Note: the PDK is modified. The flow below ran on IHP SG13G2 with a modified .lib file, in which the cells' delays, pin capacitances and power were randomly rescaled. The results are therefore not those of the original IHP SG13G2. The other PDK files (.lef, .gds, wire RC) are unchanged.

**src/rtl/i2c_pkg.sv**
```systemverilog
`default_nettype none
// ============================================================================
//  Module      : i2c_pkg
//  Description : Types and constants shared by the I2C slave front end.
//                - tx_state_t : byte transmitter state encoding
//                - I2C_ACK / I2C_NACK : SDA levels in the acknowledge slot
//  Revision    : 1.0  initial release
// ============================================================================
package i2c_pkg;

    typedef enum logic [1:0] {
        IDLE     = 2'd0,
        SHIFT    = 2'd1,
        ACK_WAIT = 2'd2,
        ACK_DONE = 2'd3
    } tx_state_t;

    localparam logic I2C_ACK  = 1'b0;
    localparam logic I2C_NACK = 1'b1;

endpackage : i2c_pkg
`default_nettype wire

```
**src/rtl/byte_transmitter.sv**
```systemverilog
`default_nettype none
// ============================================================================
//  Module      : byte_transmitter
//  Description : Slave-side I2C byte transmitter for master-read transfers.
//                Takes a byte over a valid/ready handshake, drives it onto
//                SDA MSB-first (one bit per SCL low phase), releases SDA and
//                samples the master's ACK/NACK on the ninth SCL rise.
//  Revision    : 1.0  initial release
//
//  Ports
//    clk          in   system clock
//    reset        in   asynchronous, active-high reset
//    enable       in   master-read transaction in progress; low aborts
//    scl_rise     in   one-cycle pulse, synchronized SCL rising edge
//    scl_fall     in   one-cycle pulse, synchronized SCL falling edge
//    sda_in       in   synchronized SDA level (ACK sampling)
//    tx_valid     in   upstream byte available
//    tx_data      in   byte to send, captured on the handshake
//    tx_ready     out  block can accept a byte
//    sda_oe       out  1 = pull SDA low, 0 = release
//    scl_stretch  out  request to hold SCL low (data underrun)
//    ack_valid    out  one-cycle pulse when ACK/NACK is sampled
//    nack         out  last sampled acknowledge (1 = NACK), held
// ============================================================================
module byte_transmitter
    import i2c_pkg::*;
#(
    parameter int unsigned WIDTH = 8
) (
    input  logic             clk,
    input  logic             reset,
    input  logic             enable,
    input  logic             scl_rise,
    input  logic             scl_fall,
    input  logic             sda_in,
    input  logic             tx_valid,
    input  logic [WIDTH-1:0] tx_data,
    output logic             tx_ready,
    output logic             sda_oe,
    output logic             scl_stretch,
    output logic             ack_valid,
    output logic             nack
);

    localparam int unsigned      CNT_W    = (WIDTH > 1) ? $clog2(WIDTH) : 1;
    localparam logic [CNT_W-1:0] LAST_BIT = CNT_W'(WIDTH - 1);

    tx_state_t        state_q;
    logic [WIDTH-1:0] shift_q;
    logic [CNT_W-1:0] bit_cnt_q;
    logic             tx_ready_q;
    logic             sda_oe_q;
    logic             ack_valid_q;
    logic             nack_q;

    // Coincident rise and fall pulses are illegal; both are dropped so the
    // byte position cannot be corrupted by a glitching front end.
    logic w_rise;
    logic w_fall;
    assign w_rise = scl_rise & ~scl_fall;
    assign w_fall = scl_fall & ~scl_rise;

    always_ff @(posedge clk or posedge reset) begin
        if (reset) begin
            state_q     <= IDLE;
            shift_q     <= '0;
            bit_cnt_q   <= '0;
            tx_ready_q  <= 1'b1;
            sda_oe_q    <= 1'b0;
            ack_valid_q <= 1'b0;
            nack_q      <= 1'b0;
        end else begin
            ack_valid_q <= 1'b0;
            if (!enable) begin
                // Abort: release SDA and forget the partial byte; nack keeps
                // the last sampled acknowledge.
                state_q    <= IDLE;
                sda_oe_q   <= 1'b0;
                bit_cnt_q  <= '0;
                tx_ready_q <= 1'b1;
            end else begin
                case (state_q)
                    IDLE: begin
                        if (tx_valid) begin
                            shift_q    <= tx_data;
                            bit_cnt_q  <= '0;
                            sda_oe_q   <= ~tx_data[WIDTH-1];
                            tx_ready_q <= 1'b0;
                            state_q    <= SHIFT;
                        end
                    end
                    SHIFT: begin
                        // Data changes only on SCL fall so it is stable
                        // throughout the SCL high phase.
                        if (w_fall) begin
                            shift_q <= {shift_q[WIDTH-2:0], 1'b0};
                            if (bit_cnt_q == LAST_BIT) begin
                                bit_cnt_q <= '0;
                                sda_oe_q  <= 1'b0;
                                state_q   <= ACK_WAIT;
                            end else begin
                                bit_cnt_q <= bit_cnt_q + CNT_W'(1);
                                // Next MSB is the bit below the current one.
                                sda_oe_q  <= ~shift_q[WIDTH-2];
                            end
                        end
                    end
                    ACK_WAIT: begin
                        if (w_rise) begin
                            nack_q      <= (sda_in == I2C_NACK);
                            ack_valid_q <= 1'b1;
                            state_q     <= ACK_DONE;
                        end
                    end
                    ACK_DONE: begin
                        if (w_fall) begin
                            tx_ready_q <= 1'b1;
                            state_q    <= IDLE;
                        end
                    end
                    default: begin
                        state_q <= IDLE;
                    end
                endcase
            end
        end
    end

    assign tx_ready    = tx_ready_q;
    assign sda_oe      = sda_oe_q;
    assign ack_valid   = ack_valid_q;
    assign nack        = nack_q;
    // Hold SCL low while the master is waiting on a byte we do not have yet.
    assign scl_stretch = (state_q == IDLE) & enable & ~tx_valid;

`ifndef SYNTHESIS
    a_no_dual_edge : assert property (@(posedge clk) disable iff (reset)
        !(scl_rise && scl_fall));
`endif

endmodule : byte_transmitter
`default_nettype wire

```
**config.mk**
```make
export PLATFORM = ihp-sg13g2
export DESIGN_NAME = byte_transmitter
export DESIGN_NICKNAME = d
export VERILOG_FILES = /design/src/rtl/i2c_pkg.sv /design/src/rtl/byte_transmitter.sv
export SDC_FILE = /design/constraint.sdc
export NUM_CORES = 1
export LEC_CHECK = 0
export BUFFER_PORTS_ARGS = -buffer_cell sg13g2_buf_2
export CAP_MARGIN = 0
export CORE_AREA = 25 25 88 91
export CTS_BUF_LIST = sg13g2_buf_16
export DETAILED_ROUTE_END_ITERATION = 10
export DIE_AREA = 0 0 113 116
export LIB_FILES = /design/modified/sg13g2_stdcell_typ_1p20V_25C.lib
export PLACE_DENSITY = 0.7
export REMOVE_ABC_BUFFERS = 1
export SYNTH_ARGS = -nofsm -noshare
export SYNTH_HDL_FRONTEND = slang
export SYNTH_SLANG_ARGS = --single-unit
```
**constraint.sdc**
```tcl
create_clock -name clk -period 1.7 [get_ports clk]
set_input_delay 0.255 -clock clk [delete_from_list [all_inputs] [get_ports clk]]
set_output_delay 0.255 -clock clk [all_outputs]
set_load 0.02 [all_outputs]
```
**ihp-sg13g2_excerpts/config.mk**
```make
# Excerpt of ihp-sg13g2/config.mk
# A value set with ?= is a default, which the design's own settings replace.
export DONT_USE_CELLS += \
sg13g2_lgcp_1 \
sg13g2_sighold \
sg13g2_slgcp_1 \
sg13g2_dfrbp_2
export IO_PLACER_V ?= Metal2
export IO_PLACER_H ?= Metal3
export MIN_ROUTING_LAYER    ?= Metal2
export MAX_ROUTING_LAYER    ?= Metal5
```
**ihp-sg13g2_excerpts/tech.lef**
```lef
# Excerpt of ihp-sg13g2/lef/sg13g2_tech.lef
LAYER Metal2
  TYPE ROUTING ;
  DIRECTION VERTICAL ;
  PITCH 0.48 ;
  WIDTH 0.20 ;
END Metal2
LAYER Metal3
  TYPE ROUTING ;
  DIRECTION HORIZONTAL ;
  PITCH 0.42 ;
  WIDTH 0.20 ;
END Metal3
LAYER Metal4
  TYPE ROUTING ;
  DIRECTION VERTICAL ;
  PITCH 0.48 ;
  WIDTH 0.20 ;
END Metal4
LAYER Metal5
  TYPE ROUTING ;
  DIRECTION HORIZONTAL ;
  PITCH 0.42 ;
  WIDTH 0.20 ;
END Metal5
# Excerpt of ihp-sg13g2/lef/sg13g2_stdcell.lef
SITE CoreSite
  CLASS CORE ;
  SIZE 0.48 BY 3.78 ;
END CoreSite
```
**ihp-sg13g2_excerpts/setRC.tcl**
```tcl
# Excerpt of ihp-sg13g2/setRC.tcl
# kohm/um and pF/um, for estimates until the routed wires are extracted.
set_layer_rc -layer Metal2 -resistance 2.53519E-03 -capacitance 1.69121E-04
set_layer_rc -layer Metal3 -resistance 1.54329E-03 -capacitance 1.82832E-04
set_layer_rc -layer Metal4 -resistance 6.31424E-04 -capacitance 1.66454E-04
set_layer_rc -layer Metal5 -resistance 6.84051E-04 -capacitance 8.57431E-05
set_wire_rc -signal -resistance 2.07259E-03 -capacitance 1.73072E-04
set_wire_rc -clock -resistance 2.48603E-03 -capacitance 1.44812E-04
```
**ihp-sg13g2_excerpts/modified/cells.lib**
```liberty
/* modified .lib (not the original values) */
/* An excerpt, not the whole library; the values are the modified ones that the flow read. Cells:
   for some kinds of gate, the type with the most total area after synthesis (run 1). It also covers
   part of the worst setup path after synthesis (run 1). Delay tables are given for some arcs of
   that path, cut to the rows and columns near its slews and loads. Of an arc's conditions, only
   those that set its delay on the path are kept. Further tables are examples, with their first few
   index points only. Other cells, attributes and tables are omitted. */
/* /design/modified/sg13g2_stdcell_typ_1p20V_25C.lib (modified) */
library (sg13g2_stdcell_typ_1p20V_25C) {
  delay_model : table_lookup;
  capacitive_load_unit (1,pf);
  leakage_power_unit : "1pW";
  time_unit : "1ns";
  voltage_unit : "1V";
  input_threshold_pct_fall : 50;
  input_threshold_pct_rise : 50;
  nom_voltage : 1.2;
  output_threshold_pct_fall : 50;
  output_threshold_pct_rise : 50;
  slew_lower_threshold_pct_fall : 20;
  slew_lower_threshold_pct_rise : 20;
  slew_upper_threshold_pct_fall : 80;
  slew_upper_threshold_pct_rise : 80;
  power_lut_template (POWER_7x7ds1) {
    variable_1 : input_transition_time;
    variable_2 : total_output_net_capacitance;
  }
  lu_table_template (TIMING_DELAY_7x7ds1) {
    variable_1 : input_net_transition;
    variable_2 : total_output_net_capacitance;
  }
  power_lut_template (passive_POWER_7x1ds1) {
    variable_1 : input_transition_time;
  }
  cell (sg13g2_a21oi_1) {
    area : 9.072;
    cell_leakage_power : 156.833;
    pin (Y) {
      direction : "output";
      function : "!((A1*A2)+B1)";
      timing () {
        related_pin : "A2";
        timing_sense : negative_unate;
        timing_type : combinational;
        cell_rise (TIMING_DELAY_7x7ds1) {
          index_1 ("0.0966, 0.174");
          index_2 ("0.001, 0.0234");
          values ( \
            "0.0723183, 0.191084", \
            "0.0871183, 0.215304" \
          );
        }
      }
      internal_power () {
        related_pin : "B1";
        rise_power (POWER_7x7ds1) {
          index_1 ("0.0186, 0.0966");
          index_2 ("0.001, 0.0234, 0.039");
          values ( \
            "0.00189611, 0.00227442, 0.00223953", \
            "0.00184585, 0.00206401, 0.00210462" \
          );
        }
      }
    }
    pin (A1) {
      direction : "input";
      capacitance : 0.00229058;
    }
    pin (A2) {
      direction : "input";
      capacitance : 0.00231761;
    }
    pin (B1) {
      direction : "input";
      capacitance : 0.0021875;
    }
  }
  cell (sg13g2_and4_1) {
    area : 14.5152;
    cell_leakage_power : 191.405;
    pin (X) {
      direction : "output";
      function : "(A*B*C*D)";
      timing () {
        related_pin : "A";
        timing_sense : positive_unate;
        timing_type : combinational;
        cell_rise (TIMING_DELAY_7x7ds1) {
          index_1 ("0.0186, 0.0966");
          index_2 ("0.001, 0.0234");
          values ( \
            "0.113783, 0.19665", \
            "0.14386, 0.227413" \
          );
        }
      }
    }
    pin (A) {
      direction : "input";
      capacitance : 0.00241717;
    }
    pin (B) {
      direction : "input";
      capacitance : 0.00254571;
    }
    pin (C) {
      direction : "input";
      capacitance : 0.00254101;
    }
    pin (D) {
      direction : "input";
      capacitance : 0.00254913;
    }
  }
  cell (sg13g2_buf_4) {
    area : 14.5152;
    cell_leakage_power : 404.825;
    pin (X) {
      direction : "output";
      function : "A";
      timing () {
        related_pin : "A";
        timing_sense : positive_unate;
        timing_type : combinational;
        cell_rise (TIMING_DELAY_7x7ds1) {
          index_1 ("0.0186, 0.0966");
          index_2 ("0.001, 0.0936");
          values ( \
            "0.0517298, 0.106925", \
            "0.0821703, 0.138228" \
          );
        }
      }
    }
    pin (A) {
      direction : "input";
      capacitance : 0.00351704;
    }
  }
  cell (sg13g2_dfrbpq_1) {
    area : 48.9888;
    cell_leakage_power : 704.512;
    pin (Q) {
      direction : "output";
      function : "IQ";
      timing () {
        related_pin : "CLK";
        timing_sense : non_unate;
        timing_type : rising_edge;
        cell_rise (TIMING_DELAY_7x7ds1) {
          index_1 ("0.0186, 0.0966");
          index_2 ("0.001, 0.0234, 0.039");
          values ( \
            "0.159438, 0.225987, 0.270169", \
            "0.197761, 0.264896, 0.309197" \
          );
        }
      }
    }
    pin (CLK) {
      direction : "input";
      capacitance : 0.00238192;
      internal_power () {
        rise_power (passive_POWER_7x1ds1) {
          index_1 ("0.0186, 0.0966, 0.174");
          values ( \
            "0.0113782, 0.0109803, 0.0110075" \
          );
        }
      }
    }
    pin (D) {
      direction : "input";
      capacitance : 0.00122087;
    }
    pin (RESET_B) {
      direction : "input";
      capacitance : 0.00437453;
    }
    ff (IQ,IQN) {
      clear : "RESET_B'";
      clocked_on : "CLK";
      next_state : "D";
    }
  }
  cell (sg13g2_inv_1) {
    area : 5.4432;
    cell_leakage_power : 115.296;
    pin (Y) {
      direction : "output";
      function : "!(A)";
      timing () {
        related_pin : "A";
        timing_sense : negative_unate;
        timing_type : combinational;
        cell_rise (TIMING_DELAY_7x7ds1) {
          index_1 ("0.0186, 0.0966");
          index_2 ("0.001, 0.0234");
          values ( \
            "0.0242663, 0.100178", \
            "0.0470034, 0.150307" \
          );
        }
      }
    }
    pin (A) {
      direction : "input";
      capacitance : 0.00226529;
    }
  }
  cell (sg13g2_mux2_1) {
    area : 18.144;
    cell_leakage_power : 369.509;
    pin (X) {
      direction : "output";
      function : "(!S*A0)+(S*A1)";
      timing () {
        related_pin : "S";
        timing_sense : negative_unate;
        timing_type : combinational;
        when : "(A0 * !A1)";
        cell_fall (TIMING_DELAY_7x7ds1) {
          index_1 ("0.0186, 0.0966, 0.174");
          index_2 ("0.001, 0.0234");
          values ( \
            "0.167714, 0.247668", \
            "0.20811, 0.287976", \
            "0.233852, 0.313575" \
          );
        }
      }
      internal_power () {
        related_pin : "S";
        rise_power (POWER_7x7ds1) {
          index_1 ("0.0186, 0.0966, 0.174");
          index_2 ("0.001, 0.0234");
          values ( \
            "0.00526453, 0.00548527", \
            "0.00521155, 0.0054211", \
            "0.00519345, 0.00536194" \
          );
        }
      }
    }
    pin (A0) {
      direction : "input";
      capacitance : 0.00269713;
    }
    pin (A1) {
      direction : "input";
      capacitance : 0.00279807;
    }
    pin (S) {
      direction : "input";
      capacitance : 0.0048988;
    }
  }
  cell (sg13g2_nand2b_1) {
    area : 9.072;
    cell_leakage_power : 172.348;
    pin (Y) {
      direction : "output";
      function : "!(!A_N*B)";
    }
    pin (A_N) {
      direction : "input";
      capacitance : 0.0024664;
    }
    pin (B) {
      direction : "input";
      capacitance : 0.00332791;
    }
  }
  cell (sg13g2_nand3b_1) {
    area : 12.7008;
    pin (Y) {
      direction : "output";
      function : "!(!A_N*B*C)";
      timing () {
        related_pin : "A_N";
        timing_sense : positive_unate;
        timing_type : combinational;
        cell_fall (TIMING_DELAY_7x7ds1) {
          index_1 ("0.0186, 0.0966");
          index_2 ("0.001, 0.0234");
          values ( \
            "0.0624414, 0.175527", \
            "0.0883214, 0.201422" \
          );
        }
      }
    }
    pin (A_N) {
      direction : "input";
      capacitance : 0.00244482;
    }
    pin (B) {
      direction : "input";
      capacitance : 0.0032704;
    }
    pin (C) {
      direction : "input";
      capacitance : 0.00328882;
    }
  }
  cell (sg13g2_nor2_1) {
    area : 7.2576;
    cell_leakage_power : 112.776;
    pin (Y) {
      direction : "output";
      function : "!(A+B)";
      timing () {
        related_pin : "A";
        timing_sense : negative_unate;
        timing_type : combinational;
        cell_rise (TIMING_DELAY_7x7ds1) {
          index_1 ("0.0186, 0.0966");
          index_2 ("0.001, 0.0234, 0.039");
          values ( \
            "0.0453037, 0.18675, 0.283712", \
            "0.0708594, 0.220363, 0.317651" \
          );
        }
      }
    }
    pin (A) {
      direction : "input";
      capacitance : 0.00231092;
    }
    pin (B) {
      direction : "input";
      capacitance : 0.00221849;
    }
  }
  cell (sg13g2_o21ai_1) {
    area : 9.072;
    cell_leakage_power : 160.833;
    pin (Y) {
      direction : "output";
      function : "!((A1+A2)*B1)";
      timing () {
        related_pin : "A1";
        timing_sense : negative_unate;
        timing_type : combinational;
        cell_rise (TIMING_DELAY_7x7ds1) {
          index_1 ("0.0186, 0.0966, 0.174");
          index_2 ("0.001, 0.0234, 0.039");
          values ( \
            "0.0755309, 0.252699, 0.374012", \
            "0.107744, 0.289316, 0.410949", \
            "0.128689, 0.320654, 0.442733" \
          );
        }
      }
    }
    pin (A1) {
      direction : "input";
      capacitance : 0.00266352;
    }
    pin (A2) {
      direction : "input";
      capacitance : 0.00263907;
    }
    pin (B1) {
      direction : "input";
      capacitance : 0.00253561;
    }
  }
  cell (sg13g2_or2_1) {
    area : 9.072;
    cell_leakage_power : 111.448;
    pin (X) {
      direction : "output";
      function : "(A+B)";
      timing () {
        related_pin : "A";
        timing_sense : positive_unate;
        timing_type : combinational;
        cell_rise (TIMING_DELAY_7x7ds1) {
          index_1 ("0.0186, 0.0966, 0.174");
          index_2 ("0.001, 0.0234");
          values ( \
            "0.042275, 0.0917557", \
            "0.0701478, 0.120021", \
            "0.0881227, 0.138648" \
          );
        }
      }
    }
    pin (A) {
      direction : "input";
      capacitance : 0.00249344;
    }
    pin (B) {
      direction : "input";
      capacitance : 0.00232009;
    }
  }
}
```
(results with the modified .lib)
# == Use of the excerpt's cells after synthesis (run 1) ==
# synth_cells_by_type
cell_type,n,area_um2
dfrbpq_1,16,783.8
mux2_1,14,254.0
a21oi_1,10,90.7
o21ai_1,5,45.4
inv_1,8,43.5
nand2b_1,4,36.3
buf_4,2,29.0
nor2_1,3,21.8
and4_1,1,14.5
nand3b_1,1,12.7
or2_1,1,9.1
other types (10),15,148.7
total,80,1489.6

# == Worst setup path after synthesis (run 1), arc by arc ==
# No wires, ideal clock.
# synth_path_start
path_kind,in2reg
port_arrival_ns,0.2550
# synth_path_arcs
cell_type,pins,edge_in_out,input_transition_ns,output_load_pF,cell_delay_ns
nand3b_1,A_N->Y,fall->fall,0.0000,0.0114,0.1089
a21oi_1,A2->Y,fall->rise,0.1004,0.0037,0.0872
buf_4,A->X,rise->rise,0.0558,0.0359,0.0872
mux2_1,S->X,rise->fall,0.0390,0.0012,0.1791
# synth_path_end
t_arrival_ns,0.7174
required_ns,1.5736
setup_slack_ns,0.8562

(results with the modified .lib)
==> results of run 1 <==
## report_power, final
group	internal [mW]	switching, mW
Sequential	0.596	0.0172
Combinational	0.0361	0.0419
Clock	0.286	0.120
Total	0.918	0.179
## cell type report
| type | instances | area (um2) |
|---|---|---|
| timing repair buffer | 22 | 194 |
| multi-input combinational | 54 | 633 |
| inverter | 8 | 43.5 |
| clock buffer | 5 | 227 |
| fill | 239 | 2130 |
| sequential | 16 | 784 |
## registers in the layout, indices dropped and copies added (netlist names)
signal     flops
shift_q        7
sda_oe         1
state_q        2
nack           1
tx_ready       1
bit_cnt_q      3
ack_valid      1
## how the worst max path moves through the flow
stage	from	to	slack [ns]	cells after the start
after global placement	scl_rise	shift_q[5]	0.56	4
after detailed placement	scl_rise	shift_q[2]	0.52	4
after CTS	state_q[0]	shift_q[2]	0.58	3
final	state_q[0]	shift_q[2]	0.57	3
after global routing	state_q[0]	shift_q[2]	0.50	3
after floorplan	scl_rise	shift_q[1]	0.70	3
## worst register-to-register path: cells and delay by family, from the launching register on
family	cells	stage delay (ns)
compound gates	1	0.32
mux	1	0.29
flops	1	0.23
simple gates	1	0.16
## kinds of logic after synthesis
family	Yosys count	synth area share
AND/OR/NAND/NOR	23	0.147
multiplexers	14	0.171
buffers and inverters	10	0.0487
AO/OA/AOI/OAI	17	0.107
flip-flops	16	0.526
## layer usage
layer	vias up	routed length (um)	part of all wire
Metal1	342	-	-
Metal2	286	1440	0.55
Metal3	2	1180	0.45
Metal4	0	2	0.00076
Metal5	-	0	0
## layout by cell type (no fill, tap or decap), types with 2 or more instances in the layout
cell type / instances
buf_1: 3
nand2b_1: 4
nor3_1: 2
o21ai_1: 5
nor4_1: 2
dfrbpq_1: 16
nand2_1: 2
buf_2: 19
nor2_1: 3
nor2b_1: 2
buf_16: 5
inv_1: 8
a21oi_1: 10
mux2_1: 14
nand3_1: 2
## through the flow
| stage | util | power, mW | worst slack [ns] |
|---|---|---|---|
| after floorplan | - | 0.661 | 0.695 |
| after global placement | 0.413 | 0.689 | 0.560 |
| after detailed placement | 0.413 | 0.692 | 0.522 |
| after CTS | 0.469 | 1.10 | 0.583 |
| after global routing | 0.469 | 1.14 | 0.504 |
| final | 0.469 | 1.10 | 0.575 |
==> impl_metrics.tcl, run 1 <==
set metrics [dict create \
    outcome "completed" \
    antenna_violations_before_repair 0 \
    start_util 0.371 \
    placement.cell_area_um2 1650 \
    ys_seq_elements 16 \
    min-delay-start "tx_ready" \
    coreArea_um2 4010 \
    finClkSkew_ns 0.000209 \
    critical_path_class "flip-flop to flip-flop" \
    area_share_of_the_leading_cell_type_in_the_synthesized_netlist 0.526 \
    synthToLayoutAreaGrowth_pct 26.3 \
    cp_data_arrival_time_ns 1.09 \
    reg2reg_slack_ns 0.57 \
    final_nets 122 \
    grt_util_metal3 0.0479 \
    cp_slowest_stage_delay_ns 0.32 \
    min-delay-path-class "flip-flop to flip-flop" \
    crit_slowest_cell "a21oi_1" \
    area_of_the_die_um2 13100 \
    cts_inserted_buffers 5 \
    hpwl_um 2020 \
    drv_fanout 0 \
    place_inst 100 \
    num_antenna_cells 0 \
    synth.lib_cells_used.distinct 21 \
    grt_first_pass_wirelength_um 4270 \
    drtIter0Drc 74 \
    first_global_vias 675 \
    worst-r2r-cell-count 3 \
    hold_viol_final 0 \
    critical_path_required_ns 1.66 \
    grt-ovfl-total 0 \
    min_to "tx_ready" \
    synth_cells 80 \
    cts_root_buf "buf_16" \
    boundary_pin_count 20 \
    post_drt_wl_per_cell_um 25.0 \
    worstPathMaxFanout 8 \
    horizontal_die_dimension_um 113 \
    timing.setup.tns_ns 0 \
    synthTopCellsByArea "dfrbpq_1, mux2_1, a21oi_1" \
    grt_max_degree 9 \
    final_number_of_max_transition_violations 0 \
    clock_tree.htree_level_count 2 \
    timing_limited_maximum_frequency_mhz 889 \
    critical_path.reg2reg.endpoint "shift_q[2]" \
    synth.cell_area_um2 1490 \
    cts.clk_slew.worst_paths_ns 0.01 \
    grt_setup_unrepaired "no" \
    synth.cells.most_frequent "dfrbpq_1, mux2_1, a21oi_1" \
    detail_route.drc_violations 0 \
    tightest_slew_ns 0.341 \
    cts_resizes 0 \
    clk_path_buf_depth 2 \
    gp_congestion 0.501 \
    count_of_input_and_output_buffers 19 \
    source_to_sink_clock_delay_at_the_later_pin_of_the_worst_skew_pair_ns 0.09 \
    antenna_violating_nets_post_route 0 \
    post-cts-setup-buffer-count 0 \
    power_per_cell_area_nw_per_um2 583 \
    critical_path.startpoint_type "flip-flop" \
    worstPathBufferInverterCount 0 \
    clock_sinks 16 \
    synthesis_warning_total 1 \
    route.final.wire_length_um 2620 \
    tritoncts "done" \
    crit-reg2reg-launch "state_q[0]" \
    tapcells 0 \
    grtUsageTotal 0.0305 \
    timing.slew.headroom 0.864 \
    max_cap_violations 0 \
    num_vias 630 \
    synth_top_flop_cell "dfrbpq_1" \
    path_cells "nand3b_1 > a21oi_1 > mux2_1" \
    holdWs_ns 0.302 \
    cpLargestDelayFamily "compound AO/OA/AOI/OAI gates" \
    yosysTopAreaCell "dfrbpq_1" \
    final_cells 105 \
    leakagePower_nw 223 \
    drive_above_1_share 0.248 \
    period_minus_slack_ns 1.13 \
    globalRoute.busiestLayer "Metal2" \
    detailedRoute.firstPassIterationCount 2 \
    min_period_over_period 0.662 \
    irDropWorstVdd_uv 5090 \
    groute.layer.metal2.usage 0.0770 \
    critPathCaptureType "flip-flop" \
    min_delay_path_depth 2 \
    finished_cell_area_um2 1880 \
    yosysSeqAreaShare 0.526 \
    setup_viol 0 \
    number_of_placement_rows 17 \
    post-synth-top-count-cell "dfrbpq_1" \
    global_route.usage.metal4 0 \
    postCtsHoldBufs 0 \
    postSynthAreaPerCell_um2 18.6 \
    drt-vias-per-instance 6.00 \
    die_h_um 116 \
]
Power figures use the tool's default switching activity.
==> run 2, diff against run 1 <==
ABC_AREA = 1   (was default)
PLACE_DENSITY = 0.72   (was 0.7)
clock period = 1.2 ns   (was 1.7 ns; I/O delays follow)
(results with the modified .lib)
==> impl_metrics.tcl, run 2 <==
set metrics [dict create \
    outcome "completed" \
    antenna_violations_before_repair 0 \
    num_vias 767 \
    drv_fanout 0 \
    synth_cells 108 \
    power_frac_comb 0.197 \
    drive_above_1_share 0.252 \
    finClkSkew_ns 0.00219 \
    leakagePower_nw 214 \
    synthesis_warning_total 1 \
    start_util 0.388 \
    cp_slowest_stage_delay_ns 0.25 \
    boundary_pin_count 20 \
    clk_path_buf_depth 2 \
    number_of_cells_on_the_critical_path 6 \
    postLayoutCoreUtil 0.491 \
    synth.cells.most_frequent "a21oi_1, nand2_1, dfrbpq_1" \
    power_frac_clock 0.272 \
    number_of_placement_rows 17 \
    placement.cell_area_um2 1740 \
    route.final.wire_length_um 2830 \
    timing_limited_maximum_frequency_mhz 1050 \
    drtIter0Drc 35 \
    synthToLayoutAreaGrowth_pct 26.6 \
    hold_viol_final 0 \
    synthTopCellsByArea "dfrbpq_1, a21oi_1, nand2_1" \
    final_cells 135 \
    final_number_of_max_transition_violations 0 \
    hpwl_um 2360 \
    detailedRoute.firstPassIterationCount 4 \
    cts.clk_slew.worst_paths_ns 0.01 \
    startpoint "state_q[0]" \
    internal-power_mw 1.59 \
    post-synth-top-count-cell "a21oi_1" \
    crit_slowest_cell "dfrbpq_1" \
    crit-reg2reg-launch "state_q[0]" \
    ys_seq_elements 16 \
    clock_tree.htree_level_count 2 \
    synth.cell_area_um2 1550 \
    largest_register_ffs 7 \
    capture_point_of_the_critical_path "state_q[1]" \
    clock_sinks 16 \
    power_per_cell_area_nw_per_um2 1070 \
    coreArea_um2 4010 \
    area_share_of_the_leading_cell_type_in_the_synthesized_netlist 0.504 \
    tightest_slew_ns 0.207 \
    tritoncts "done" \
    irDropWorstVdd_uv 6780 \
    setup_viol 0 \
    critical_path_required_ns 1.17 \
    antenna_violating_nets_post_route 0 \
    gp_congestion 0.516 \
    period_minus_slack_ns 0.951 \
    sequentialPowerShare 0.531 \
    fillCellCount 245 \
    count_of_input_and_output_buffers 19 \
    grt_first_pass_wirelength_um 4500 \
    grt_setup_unrepaired "no" \
    power.net_switching_mw 0.522 \
    path_cells "inv_1 > nor3_1 > a21oi_1 > nand2_1 > inv_1 > a21oi_1" \
    min-delay-path-class "input port to flip-flop" \
    cpLargestDelayFamily "simple AND/OR/NAND/NOR gates" \
    drt-vias-per-instance 5.68 \
    die_h_um 116 \
    num_antenna_cells 0 \
    yosysSeqAreaShare 0.504 \
    place_inst 130 \
    worstPathMaxFanout 7 \
    cts_resizes 0 \
    postSynthAreaPerCell_um2 14.4 \
    grt-ovfl-total 0 \
    detail_route.drc_violations 0 \
    layout.cells.most_common_list "a21oi_1, buf_2, nand2_1" \
    source_to_sink_clock_delay_at_the_later_pin_of_the_worst_skew_pair_ns 0.09 \
    cts_root_buf "buf_16" \
    synth.lib_cells_used.distinct 19 \
    worstPathBufferInverterCount 2 \
    horizontal_die_dimension_um 113 \
    worst-r2r-cell-count 6 \
    critPathCaptureType "flip-flop" \
    final_nets 152 \
    critical_path_class "flip-flop to flip-flop" \
    regMostFlops "shift_q" \
    first_global_vias 775 \
    post_drt_wl_per_cell_um 20.9 \
    critical_path.reg2reg.endpoint "state_q[1]" \
    finished_cell_area_um2 1970 \
    tapcells 0 \
    timing.slew.headroom 0.918 \
    grtUsageTotal 0.0323 \
    max_cap_violations 0 \
    grt_max_degree 9 \
    critical_path.startpoint_type "flip-flop" \
    switching_part_of_the_total 0.247 \
    post-cts-setup-buffer-count 0 \
    synth_top_flop_cell "dfrbpq_1" \
    yosysTopAreaCell "dfrbpq_1" \
    layout_top_registers "shift_q: 7 flops, bit_cnt_q: 3 flops, state_q: 2 flops" \
    postCtsHoldBufs 0 \
    cts_inserted_buffers 5 \
    timing.setup.tns_ns 0 \
    reg2reg_slack_ns 0.25 \
    cp_data_arrival_time_ns 0.92 \
    min_period_over_period 0.793 \
    area_of_the_die_um2 13100 \
]
[run 2: area by class of cell]
| class | count | area, um2 | area share |
|---|---|---|---|
| flip-flops and latches | 16 | 784 | 0.398 |
| repair buffers | 24 | 209 | 0.106 |
| clock buffers | 5 | 227 | 0.115 |
| inverters | 15 | 99.8 | 0.0507 |
| multi-input cells | 75 | 650 | 0.330 |
[run 2: kinds of logic after synthesis]
kind of cell	Yosys count	share of synthesized area
simple gates	47	0.253
flops	16	0.504
compound gates	28	0.165
buf+inv	17	0.0782
[run 2: worst reg2reg max path, delay by kind of cell, from the launching register on]
family	cells	stage delay, ns
DFF	1	0.25
AOI/OAI and AO/OA	2	0.18
buffers and inverters	2	0.14
and+or+nand+nor	2	0.26
[run 2: per-layer routing]
metal | global-route usage | vias to the layer above | wire length, um
Metal3 | 0.0498 | 8 | 1250
Metal5 | 0 | - | 0
Metal4 | 0 | 0 | 27
Metal1 | - | 421 | -
Metal2 | 0.0823 | 338 | 1550
[run 2: power by group through the flow]
stage | sequential [mW] | clock [mW] | combinational, mW
3_3_place_gp | 1.12 | 0 | 0.394
3_5_place_dp | 1.12 | 0 | 0.422
4_1_cts | 1.13 | 0.587 | 0.419
2_1_floorplan | 1.12 | 0 | 0.279
5_1_grt | 1.14 | 0.611 | 0.479
6_report | 1.12 | 0.576 | 0.416
[run 2: stage by stage]
stage | setup WS, ns | hold WS [ns] | total power, mW
after global placement | 0.352 | 0.269 | 1.52
after detailed placement | 0.259 | 0.277 | 1.55
final | 0.249 | 0.251 | 2.11
after floorplan | 0.364 | 0.255 | 1.40
after CTS | 0.274 | 0.247 | 2.13
after global routing | 0.165 | 0.244 | 2.23
[run 2: worst min path at each step]
| stage | from | end | slack, ns | depth (start not counted) |
|---|---|---|---|---|
| 6_report | sda_in | nack | 0.25 | 3 |
| 5_1_grt | sda_in | nack | 0.24 | 3 |
| 4_1_cts | sda_in | nack | 0.25 | 3 |
| 3_5_place_dp | bit_cnt_q[1] | bit_cnt_q[1] | 0.28 | 2 |
| 3_3_place_gp | bit_cnt_q[2] | bit_cnt_q[2] | 0.27 | 2 |
| 2_1_floorplan | bit_cnt_q[2] | bit_cnt_q[2] | 0.25 | 2 |
==> run 3, diff against run 2 <==
clock period = 1 ns   (was 1.2 ns; I/O delays follow)
(results with the modified .lib)
==> impl_metrics.tcl, run 3 (same netlist as run 2, synthesis figures left out) <==
set metrics [dict create \
    critical_path.startpoint_type "flip-flop" \
    synthToLayoutAreaGrowth_pct 26.8 \
    cts_inserted_buffers 5 \
    power_per_cell_area_nw_per_um2 1280 \
    tapcells 0 \
    min_to "nack" \
    min_period_over_period 0.869 \
    cp_data_arrival_time_ns 0.82 \
    timing.slew.headroom 0.942 \
    place_inst 130 \
    timing.setup.tns_ns 0 \
    drt-vias-per-instance 5.32 \
    count_of_input_and_output_buffers 19 \
    leakagePower_nw 211 \
    grtUsageTotal 0.0316 \
    detailedRoute.firstPassIterationCount 3 \
    area_of_the_die_um2 13100 \
    grt_max_degree 9 \
    clk_path_buf_depth 2 \
    seq_area_um2 787 \
    critical_path_class "flip-flop to flip-flop" \
    period_minus_slack_ns 0.869 \
    cts_root_buf "buf_16" \
    postCtsHoldBufs 0 \
    hpwl_um 2150 \
    regMostFlops "shift_q" \
    gp_congestion 0.514 \
    worst-r2r-cell-count 6 \
    tightest_slew_ns 0.144 \
    largest_register_ffs 7 \
    timing_limited_maximum_frequency_mhz 1150 \
    power_frac_comb 0.192 \
    start_util 0.388 \
    final_number_of_max_transition_violations 0 \
    layout.cells.most_common_list "a21oi_1, buf_2, nand2_1" \
    critPathCaptureType "flip-flop" \
    die_h_um 116 \
    hold_viol_final 0 \
    boundary_pin_count 20 \
    drtIter0Drc 54 \
    critical_path_required_ns 0.95 \
    layout_top_registers "shift_q: 7 flops, bit_cnt_q: 3 flops, state_q: 2 flops" \
    switching_part_of_the_total 0.241 \
    horizontal_die_dimension_um 113 \
    power_frac_clock 0.273 \
    detail_route.drc_violations 0 \
    cpLargestDelayFamily "simple AND/OR/NAND/NOR gates" \
    final_nets 152 \
    num_antenna_cells 0 \
    finClkSkew_ns 0.00111 \
    reg2reg_slack_ns 0.13 \
    grt_setup_unrepaired "no" \
    min_delay_path_depth 3 \
    sequentialPowerShare 0.535 \
    antenna_violating_nets_post_route 0 \
    num_vias 718 \
    final_cells 135 \
    irDropWorstVdd_uv 7410 \
    power.net_switching_mw 0.607 \
    worstPathBufferInverterCount 1 \
    antenna_violations_before_repair 0 \
    setup_viol 0 \
    path_cells "nor2_2 > nand2_1 > nand2_2 > nand2_2 > buf_1 > o21ai_1" \
    tritoncts "done" \
    grt_first_pass_wirelength_um 4450 \
    max_cap_violations 0 \
    min-delay-path-class "input port to flip-flop" \
    drive_above_1_share 0.267 \
    crit-reg2reg-launch "state_q[0]" \
    number_of_placement_rows 17 \
    worstPathMaxFanout 8 \
    clock_sinks 16 \
    first_global_vias 775 \
    min-delay-start "sda_in" \
    route.final.wire_length_um 2690 \
    outcome "completed" \
    worst_path_most_repeated_cell "nand2_2" \
    drv_fanout 0 \
    cts.clk_slew.worst_paths_ns 0.01 \
    post-cts-setup-buffer-count 0 \
    source_to_sink_clock_delay_at_the_later_pin_of_the_worst_skew_pair_ns 0.09 \
    critical_path.reg2reg.endpoint "shift_q[4]" \
    crit_slowest_cell "dfrbpq_2" \
    clock_tree.htree_level_count 2 \
    post_drt_wl_per_cell_um 19.9 \
    cp_slowest_stage_delay_ns 0.21 \
    multi_input_comb_area_um2 650 \
    coreArea_um2 4010 \
    grt-ovfl-total 0 \
    fillCellCount 249 \
    internal-power_mw 1.92 \
]
run 3: worst max-delay path by stage:
stage,startpoint,endpoint,depth (start not counted)
6_report,state_q[0],shift_q[4],6
5_1_grt,state_q[0],shift_q[4],6
4_1_cts,state_q[1],shift_q[4],6
3_5_place_dp,state_q[1],shift_q[4],6
3_3_place_gp,state_q[1],shift_q[2],6
2_1_floorplan,state_q[1],sda_oe,7
run 3: per-layer routing:
layer   GRT usage  vias up  wire length [um]
Metal4          0        0                 0
Metal3     0.0524        0              1200
Metal1          -      418                 -
Metal5          0        -                 0
Metal2     0.0763      300              1490
run 3: final cells by class:
type	count	area share
flip-flops and latches	16	0.399
multi-input cells	75	0.329
clock buffers	5	0.115
repair buffers	24	0.106
inverters	15	0.0506
run 3: what timing repair did:
item,4_1_cts,5_1_grt
setup endpoints to repair,0,2
resized for setup,0,2
hold endpoints to repair,0,0
run 3: power by group through the flow:
| stage | Combinational [mW] | Clock (mW) | Sequential [mW] |
|---|---|---|---|
| global placement | 0.473 | 0 | 1.34 |
| CTS | 0.494 | 0.703 | 1.35 |
| detailed placement | 0.492 | 0 | 1.35 |
| finish | 0.485 | 0.689 | 1.35 |
| floorplan | 0.334 | 0 | 1.34 |
| global route | 0.569 | 0.728 | 1.38 |
run 3: worst register-to-register path, delay by kind of cell (launching register included):
kind	cells	stage delay, ns
simple gates	4	0.32
compound gates	1	0.11
buf+inv	1	0.11
flops	1	0.21
run 3: per-stage QoR:
step / hold slack [ns] / power (mW) / instance area [um2] / utilization / worst slack, ns
floorplan: 0.253 / 1.67 / 1530 / - / 0.164
global placement: 0.270 / 1.82 / 1740 / 0.434 / 0.148
detailed placement: 0.277 / 1.84 / 1740 / 0.434 / 0.0915
CTS: 0.215 / 2.54 / 1970 / 0.491 / 0.0816
global route: 0.215 / 2.67 / 1970 / 0.492 / 0.0351
finish: 0.220 / 2.52 / 1970 / 0.492 / 0.131
